`config.mk`:
```
export PLATFORM = ihp-sg13g2
export DESIGN_NAME = alu_nibble_seq_flat
export DESIGN_NICKNAME = d
export VERILOG_FILES = /design/src/rtl/alu_nibble_seq_if.sv /design/src/rtl/alu_nibble_seq.sv /design/src/flat_wrapper.sv
export SDC_FILE = /design/constraint.sdc
export NUM_CORES = 1
export LEC_CHECK = 0
export BUFFER_PORTS_ARGS = -buffer_cell sg13g2_buf_2
export CAP_MARGIN = 40
export CORE_MARGIN = 17
export CORE_UTILIZATION = 30
export DETAILED_ROUTE_END_ITERATION = 7
export GPL_TIMING_DRIVEN = 0
export PLACE_DENSITY = 0.56
export SKIP_LAST_GASP = 1
export SYNTH_ARGS = -nofsm -noshare
export SYNTH_HDL_FRONTEND = slang
export SYNTH_SLANG_ARGS = --single-unit
```
`constraint.sdc`:
```
create_clock -name clk -period 1.4 [get_ports clk]
set_clock_uncertainty 0.1 [all_clocks]
set_input_delay 0.14 -clock clk [delete_from_list [all_inputs] [get_ports clk]]
set_output_delay 0.14 -clock clk [all_outputs]
set_load 0.05 [all_outputs]
```
`src/rtl/alu_nibble_seq_if.sv`:
```
// Bus between the nibble sequencer and one external 4-bit ALU slice.
// The sequencer drives operands/function; the slice returns F and carry-out.
interface alu_nibble_seq_if;
    logic [3:0] alu_a;
    logic [3:0] alu_b;
    logic [3:0] alu_s;
    logic       alu_m;
    logic       alu_cin;
    logic [3:0] alu_f;
    logic       alu_cout;

    modport master (
        output alu_a, alu_b, alu_s, alu_m, alu_cin,
        input  alu_f, alu_cout
    );

    modport slave (
        input  alu_a, alu_b, alu_s, alu_m, alu_cin,
        output alu_f, alu_cout
    );
endinterface

```
`src/rtl/alu_nibble_seq.sv`:
```
// Runs a full-width ALU operation through a single shared 4-bit slice,
// one nibble per clock, least significant nibble first, chaining the carry.
module alu_nibble_seq #(
    parameter int NIBBLES = 9,
    parameter int IDXW    = 4
) (
    input  logic                   clk,
    input  logic                   reset_n,
    input  logic                   start,
    output logic                   ready,
    input  logic                   abort,
    input  logic [4*NIBBLES-1:0]   op_a,
    input  logic [4*NIBBLES-1:0]   op_b,
    input  logic [3:0]             op_s,
    input  logic                   op_m,
    input  logic                   op_cin,
    alu_nibble_seq_if.master       alu,
    output logic [4*NIBBLES-1:0]   result,
    output logic                   cout,
    output logic                   zero,
    output logic                   done
);
    localparam int W = 4 * NIBBLES;

    typedef enum logic [1:0] {
        ST_IDLE = 2'd0,
        ST_RUN  = 2'd1,
        ST_DONE = 2'd2
    } state_t;

    state_t            state_r;
    logic [IDXW-1:0]   idx_r;
    logic [W-1:0]      a_r;
    logic [W-1:0]      b_r;
    logic [W-1:0]      result_r;
    logic [3:0]        s_r;
    logic              m_r;
    logic              cin_r;
    logic              carry_r;
    logic              cout_r;
    logic              done_r;
    logic              ready_r;
    logic [IDXW+1:0]   off_s;
    logic              last_s;

    // idx is forced back to 0 whenever RUN is left, so outside RUN the slice
    // sees nibble 0 of the latched operands and cin_r as carry-in.
    assign off_s        = {idx_r, 2'b00};
    assign last_s       = (idx_r == IDXW'(NIBBLES - 1));
    assign alu.alu_a    = a_r[off_s +: 4];
    assign alu.alu_b    = b_r[off_s +: 4];
    assign alu.alu_s    = s_r;
    assign alu.alu_m    = m_r;
    assign alu.alu_cin  = (idx_r == {IDXW{1'b0}}) ? cin_r : carry_r;

    assign result = result_r;
    assign cout   = cout_r;
    assign done   = done_r;
    assign ready  = ready_r;
    assign zero   = (result_r == {W{1'b0}});

    // Sequencer FSM: operand latch, per-nibble capture, carry chaining, status flags.
    always_ff @(posedge clk or negedge reset_n) begin
        if (!reset_n) begin
            state_r  <= ST_IDLE;
            idx_r    <= {IDXW{1'b0}};
            a_r      <= {W{1'b0}};
            b_r      <= {W{1'b0}};
            result_r <= {W{1'b0}};
            s_r      <= 4'd0;
            m_r      <= 1'b0;
            cin_r    <= 1'b0;
            carry_r  <= 1'b0;
            cout_r   <= 1'b0;
            done_r   <= 1'b0;
            ready_r  <= 1'b1;
        end else begin
            case (state_r)
                ST_IDLE: begin
                    done_r <= 1'b0;
                    // abort outranks start even while idle
                    if (start && !abort) begin
                        a_r      <= op_a;
                        b_r      <= op_b;
                        s_r      <= op_s;
                        m_r      <= op_m;
                        cin_r    <= op_cin;
                        result_r <= {W{1'b0}};
                        idx_r    <= {IDXW{1'b0}};
                        ready_r  <= 1'b0;
                        state_r  <= ST_RUN;
                    end else begin
                        ready_r  <= 1'b1;
                    end
                end
                ST_RUN: begin
                    if (abort) begin
                        idx_r   <= {IDXW{1'b0}};
                        done_r  <= 1'b0;
                        ready_r <= 1'b1;
                        state_r <= ST_IDLE;
                    end else begin
                        result_r[off_s +: 4] <= alu.alu_f;
                        carry_r              <= alu.alu_cout;
                        if (last_s) begin
                            cout_r  <= alu.alu_cout;
                            idx_r   <= {IDXW{1'b0}};
                            done_r  <= 1'b1;
                            state_r <= ST_DONE;
                        end else begin
                            idx_r   <= idx_r + IDXW'(1);
                        end
                    end
                end
                ST_DONE: begin
                    idx_r   <= {IDXW{1'b0}};
                    done_r  <= 1'b0;
                    ready_r <= 1'b1;
                    state_r <= ST_IDLE;
                end
                default: begin
                    idx_r   <= {IDXW{1'b0}};
                    done_r  <= 1'b0;
                    ready_r <= 1'b1;
                    state_r <= ST_IDLE;
                end
            endcase
        end
    end
endmodule

```
`src/flat_wrapper.sv`:
```
// flat-port wrapper written by rule: the top's interface ports become plain ports
module alu_nibble_seq_flat 
#(
    parameter int NIBBLES = 9,
    parameter int IDXW    = 4
)
  (clk, reset_n, start, ready, abort, op_a, op_b, op_s, op_m, op_cin, result, cout, zero, done, alu_alu_a, alu_alu_b, alu_alu_s, alu_alu_m, alu_alu_cin, alu_alu_f, alu_alu_cout);
  alu_nibble_seq_if alu_i ();
  input  logic clk;
  input  logic reset_n;
  input  logic start;
  output logic ready;
  input  logic abort;
  input  logic [4*NIBBLES-1:0] op_a;
  input  logic [4*NIBBLES-1:0] op_b;
  input  logic [3:0] op_s;
  input  logic op_m;
  input  logic op_cin;
  output logic [4*NIBBLES-1:0] result;
  output logic cout;
  output logic zero;
  output logic done;
  output wire logic [$bits(alu_i.alu_a)-1:0] alu_alu_a;
  output wire logic [$bits(alu_i.alu_b)-1:0] alu_alu_b;
  output wire logic [$bits(alu_i.alu_s)-1:0] alu_alu_s;
  output wire logic [$bits(alu_i.alu_m)-1:0] alu_alu_m;
  output wire logic [$bits(alu_i.alu_cin)-1:0] alu_alu_cin;
  input wire logic [$bits(alu_i.alu_f)-1:0] alu_alu_f;
  input wire logic [$bits(alu_i.alu_cout)-1:0] alu_alu_cout;
  assign alu_alu_a = alu_i.alu_a;
  assign alu_alu_b = alu_i.alu_b;
  assign alu_alu_s = alu_i.alu_s;
  assign alu_alu_m = alu_i.alu_m;
  assign alu_alu_cin = alu_i.alu_cin;
  assign alu_i.alu_f = alu_alu_f;
  assign alu_i.alu_cout = alu_alu_cout;
  alu_nibble_seq #(.NIBBLES(NIBBLES), .IDXW(IDXW)) u_core (.clk(clk), .reset_n(reset_n), .start(start), .ready(ready), .abort(abort), .op_a(op_a), .op_b(op_b), .op_s(op_s), .op_m(op_m), .op_cin(op_cin), .alu(alu_i), .result(result), .cout(cout), .zero(zero), .done(done));
endmodule
```
==> results.md, run 1 <==
* RSZ-0062 raised after global routing: true
* Post-DP HPWL at 19.7 mm
* Total gr overflow at 0
* Sw Pwr at 2.47 mW
* Mean post-synth cell area at 22.5 um2
* Finished Layout Cells at 789
* Tot GR Track Use at 0.0737
* Seq cells post-synth at 124
* Sw Share at 0.198
* Most instantiated cells after synthesis: dfrbpq_1, mux2_1, nor2_1
* Share of cells above drive strength 1 at 0.342
* Routed len/inst at 33.6 um
* Pre-CTS WS at -0.481 ns
* Final setup vio count at 10
* Power share of the clock group at 0.380
* Final period util at 1.16
* Fin nets at 874
* Min Tclk post-route at 1.63 ns
* Vias at 4541
* Area Overhead vs Synth at 50.0%
* Worst Setup End Kind: output port
* Cells after DPL at 644
* WP data arrival at 1.39 ns
* Core area at 33700 um2
* First-pass GRT wire length at 39.8 mm
* Clock transition at path regs at 0.02 ns
* Critical path required time at 1.16 ns
* Max-fanout violation count at 1
* Vias in the first global route at 5181
* Final worst slack at -0.227 ns
* Combinational Power Share at 0.166
* Top post-synthesis cells by area: dfrbpq_1, mux2_1, a21o_1
* Rows at 48
* Max-slew violations at 0
* Synth area leader: dfrbpq_1
* Max-slew headroom at 0.889
* Pre-antenna DRT Iters at 5
* CTS Buffer Depth at 3
* Worst-skew pair later-pin latency at 0.36 ns
* Tap cell count at 0
* Pint at 10.0 mW
* Mapped Nets at 549
* Die ar. at 48400 um2
* Fmax at 615 MHz
* Largest net degree at the start of global routing at 17
* Mapped Cells at 462
* Most frequent cell after synthesis: dfrbpq_1
* Post-Syn Area at 10400 um2
* Maximum VDD drop at 0.0179 V
* Violations in the final reports: fanout limit, setup timing
* Worst-path maximum fanout at 8
* Starting density of the core at 0.308
* Final ANT Viol Nets at 0
* Seq/Total Area, Yosys at 0.585
* Critical path class: reg2out
* Num CTS Buffers at 49
* Die X at 220 um
* Status: finished with violations
* Final Wtd Congestion at 0.522
* TritonCTS clock tree: done
* Die Ht at 220 um
* Yosys warns at 1
* Hold Path Class: in2reg
* Max cap viols at 0
* Via density at 5.76
* Clock Tree Root: buf_8
* Routed WL at 26.5 mm
* Cell variety after synth at 32
* Ant diodes at 0
* Startpoint types: flip-flop
* CTS sink count at 124
* Pwr/cell area at 801 nW/um2
* Initial antenna violation count at 0
* Final hold vios at 0
* Leakage power at 1290 nW
* Initial drt markers at 182
* I/O pin count at 141
* Reg power frac at 0.454
* H-tree depth at 5
* Post-synth top flop: dfrbpq_1
* I/O Buffers at 140
* DR DRC count at 0
* Synth top area share at 0.585
* Worst Tran Pin Value at 0.278 ns
==> per-layer routing <==
metal / wire (um) / part of all wire / track usage
Metal3: 11500 / 0.43 / 0.119
Metal4: 405 / 0.015 / 0
Metal5: 0 / 0 / 0
Metal2: 14600 / 0.55 / 0.182
==> final timing paths <==
check,startpoint,endpoint,slack (ns),depth (start not counted)
worst max register to register,u_core.state_r[1],u_core.result[28],0.08,8
worst min-delay path,abort,u_core.done,0.03,5
min in group asynchronous,reset_n,u_core.result[7],0.21,3
max in group asynchronous,reset_n,u_core.b_r[32],0.19,6
worst min register to register,u_core.result[2],u_core.result[2],0.21,2
worst max-delay path,u_core.idx_r[1],alu_alu_b[2],-0.23,8
==> timing repair <==
item,in CTS,in global routing
gates resized for setup,94,9
endpoints found under the hold margin,88,0
endpoints found under the setup margin,83,89
setup buffers,17,0
cloned,0,0
pin swaps,18,8
hold buffers,83,0
==> state kept, by name (all words and copies together), names as in the netlist <==
name and cells:
u_core.a_r 36, u_core.b_r 36, u_core.result 36, u_core.alu.alu_s 4
u_core.idx_r 4, u_core.state_r 2, u_core.alu.alu_m 1, u_core.carry_r 1
u_core.cin_r 1, u_core.cout 1, u_core.done 1, u_core.ready 1
==> cells in the final DEF, fill, tap and decap left out, drive strengths merged, types with 6 or more instances in the layout <==
| cell | instances |
|---|---|
| nor4 | 11 |
| mux2 | 97 |
| a21o | 38 |
| buf | 269 |
| nand3 | 6 |
| dfrbpq | 124 |
| nand2 | 13 |
| dlygate4sd3 | 83 |
| nor2b | 7 |
| mux4 | 8 |
| inv | 18 |
| o21ai | 31 |
| nor3 | 10 |
| nor2 | 50 |
| nand2b | 9 |
==> power by group through the flow <==
stage	clock [mW]	combinational [mW]	sequential [mW]
floorplan	0	0.999	5.74
global placement	0	1.56	5.69
detailed placement	0	1.62	5.69
CTS	4.79	2.07	5.66
global route	4.99	2.20	5.70
finish	4.74	2.07	5.66
==> worst max-delay path, stage by stage (launching register included) <==
cell and delay (ns):
dfrbpq_1 0.18, buf_8 0.08, buf_4 0.11, buf_16 0.08, mux2_1 0.17, o21ai_1 0.11, nor3_2 0.06, a21o_1 0.13
buf_8 0.10
==> per-stage QoR <==
| stage | power, mW | utilization | cell area [um2] | hold WS [ns] | TNS, ns |
|---|---|---|---|---|---|
| CTS | 12.5 | 0.462 | 15600 | 0.0108 | -2.87 |
| global placement | 7.25 | 0.346 | 11700 | 0.199 | -71.13 |
| global route | 12.9 | 0.462 | 15600 | 0.0425 | -2.91 |
| floorplan | 6.74 | - | 10400 | 0.136 | 0 |
| detailed placement | 7.31 | 0.355 | 12000 | 0.202 | -13.67 |
| finish | 12.5 | 0.462 | 15600 | 0.0346 | -1.88 |
==> cell type report <==
type / count / area [um2]
Clock inverter: 4 / 21.8
Sequential cell: 124 / 6090
Timing Repair Buffer: 275 / 3450
Inverter: 14 / 78.0
Fill cell: 1887 / 18100
Clock buffer: 49 / 1500
Buffer: 28 / 414
Multi-Input combinational cell: 295 / 4030
==> cell families (layout without fill, tap and decap cells) <==
| family | count (synthesis) | in the layout | synth area share |
|---|---|---|---|
| AND/OR/NAND/NOR | 113 | 113 | 0.0954 |
| multiplexers | 105 | 105 | 0.199 |
| AO/OA/AOI/OAI | 76 | 76 | 0.0805 |
| buffers and inverters | 43 | 370 | 0.0390 |
| flip-flops | 124 | 124 | 0.585 |
| XOR/XNOR | 1 | 1 | 0.00140 |
No activity file was read; power rests on OpenSTA's default activity.
==> run 2, diff against run 1 <==
--- a/config.mk
+++ b/config.mk
@@ -8,10 +8,10 @@
 export BUFFER_PORTS_ARGS = -buffer_cell sg13g2_buf_2
 export CAP_MARGIN = 40
 export CORE_MARGIN = 17
-export CORE_UTILIZATION = 30
+export CORE_UTILIZATION = 54
 export DETAILED_ROUTE_END_ITERATION = 7
 export GPL_TIMING_DRIVEN = 0
-export PLACE_DENSITY = 0.56
+export PLACE_DENSITY = 0.87
 export SKIP_LAST_GASP = 1
 export SYNTH_ARGS = -nofsm -noshare
 export SYNTH_HDL_FRONTEND = slang
==> run 2 against run 1 <==
The flow still finishes with violations (fanout limit, setup timing). Count of clock-buffer cells in the layout is the same. Cell area shrank 2.9%. Sequential share of layout area grew 1.2 points. Routed wire length grew 9.5%. Core utilization grew 34 points. Global-route usage grew 5.8 points. Final cell count grew 0.76%. Worst setup slack lost 0.14 ns. First-iteration DRC count grew to 2.7 times the previous value. Power shrank 14%. Critical path depth is the same. Hold slack gained 0.088 ns. Critical path type unchanged. Critical endpoint is now alu_alu_a[2].
==> results.md, run 2 (synthesized netlist as in run 1, its figures left out) <==
* Status: finished with violations
* Violations in the final reports: fanout limit, setup timing
* Initial antenna violation count at 0
* Tot GR Track Use at 0.132
* Final ANT Viol Nets at 0
* Rows at 36
* Num CTS Buffers at 49
* Pre-antenna DRT Iters at 4
* Startpoint types: flip-flop
* H-tree depth at 5
* Max-slew headroom at 0.872
* CTS sink count at 124
* Largest net degree at the start of global routing at 17
* Pwr/cell area at 705 nW/um2
* Final period util at 1.26
* Critical path class: reg2out
* Start of the worst register-to-register path: u_core.idx_r[1]
* Fmax at 567 MHz
* Worst-path maximum fanout at 8
* Via density at 6.68
* Area Overhead vs Synth at 45.6%
* Final setup vio count at 14
* Clock transition at path regs at 0.04 ns
* First-pass GRT wire length at 42.9 mm
* TritonCTS clock tree: done
* Final hold vios at 0
* CP Buf/Inv Count at 4
* I/O pin count at 141
* Finished Layout Cells at 795
* Min Tclk post-route at 1.76 ns
* Worst-skew pair later-pin latency at 0.43 ns
* CP top delay family: buffers and inverters
* CTS Buffer Depth at 3
* Final worst slack at -0.362 ns
* Clock Tree Root: buf_4
* Max-slew violations at 0
* Initial drt markers at 486
* Leakage power at 411 nW
* Tap cell count at 0
* I/O Buffers at 140
* Max cap viols at 0
* Starting density of the core at 0.552
* Commonest cells after routing, fill and taps aside: buf_2, dfrbpq_1, mux2_1, dlygate4sd3_1, buf_4
* Final Wtd Congestion at 0.545
* Vias in the first global route at 5565
* Total gr overflow at 0
* Routed WL at 29.1 mm
* Routed len/inst at 36.5 um
* Worst Tran Pin Value at 0.322 ns
* Maximum VDD drop at 0.00918 V
* Design Area, Final at 15100 um2
* Worst Setup End Kind: output port
* RSZ-0062 raised after global routing: true
* WHS at 0.122 ns
* WP data arrival at 1.52 ns
* Worst-path cell chain: buf_8, buf_4, buf_16, mux2_1, o21ai_1, nor3_1, a21o_1, buf_8
* Die Ht at 173 um
* Die ar. at 29800 um2
* Critical path required time at 1.16 ns
* Cells after DPL at 642
* Worst path most repeated cell: buf_8
* Die X at 173 um
* DR DRC count at 0
* HP Start: start
* Worst setup path start: u_core.idx_r[1]
* Vias at 5309
* Ant diodes at 0
* Placed cell areas at 11900 um2
* Overall power at 10.7 mW
* Post-DP HPWL at 17.8 mm
* Core area at 18800 um2
* Fin nets at 880
* Max-fanout violation count at 1
* Hold Path Class: in2reg
* Largest stage delay, worst path at 0.19 ns
* Slowest CP cell: dfrbpq_1
* Share of cells above drive strength 1 at 0.362
* Most common cell after layout, fill and taps aside: buf_2
-- run 2: cell count changes in the layout (fill, tap and decap cells not counted), moves of 3 or more --
cell / previous run / this run
buf_1: 36 / 32
buf_4: 8 / 42
nor4_2: 3 / 9
buf_16: 23 / 6
nor4_1: 8 / 2
buf_8: 52 / 40
buf_2: 150 / 153
-- run 2: what timing repair did --
action,4_1_cts,5_1_grt
endpoints found under the hold margin,97,0
setup buffers,20,9
resized for setup,91,35
endpoints found under the setup margin,94,111
hold buffers,85,0
pin swaps,16,13
-- run 2: layout make-up --
cell class	count	area, um2
buffer	27	372
timing repair buffer	282	3610
clock inverter	4	21.8
multi-input combinational	295	4110
sequential	124	6090
inverter	14	76.2
fill	565	3690
clock buffer	49	856
-- run 2: final timing paths --
path	end	slack [ns]	cells after the start
max	alu_alu_a[2]	-0.36	8
min	u_core.idx_r[1]	0.12	5
max reg2reg	u_core.result[3]	-0.12	10
min reg2reg	u_core.b_r[21]	0.22	1
max in group asynchronous	u_core.a_r[15]	0.13	6
min in group asynchronous	u_core.result[8]	0.32	3
-- run 2: power by group --
| part | switching, mW | internal [mW] |
|---|---|---|
| combinational | 0.995 | 1.18 |
| sequential | 0.228 | 5.45 |
| clock | 1.10 | 1.70 |
| total | 2.33 | 8.34 |
-- run 2: worst reg2reg max path, stage delays in order, from the launching register on --
cell,delay (ns)
dfrbpq_1,0.18
buf_8,0.08
buf_1,0.08
buf_8,0.07
buf_8,0.07
or4_1,0.28
buf_8,0.12
a221oi_1,0.15
buf_2,0.13
nand2b_1,0.09
o21ai_1,0.05
-- run 2: metrics by stage --
step	setup WS (ns)	TNS, ns	utilization
floorplan	0.0360	0	-
global placement	-0.526	-62.47	0.620
detailed placement	-0.382	-6.45	0.635
CTS	-0.334	-4.05	0.794
global route	-0.476	-4.55	0.804
finish	-0.362	-3.44	0.804
-- run 2: per-layer routing --
metal,track usage,up-vias,part of all wire,wire [um]
Metal3,0.172,321,0.37,10800
Metal4,0.0178,2,0.083,2400
Metal2,0.360,2574,0.54,15800
Metal1,-,2412,-,-
Metal5,0,-,0.00072,21
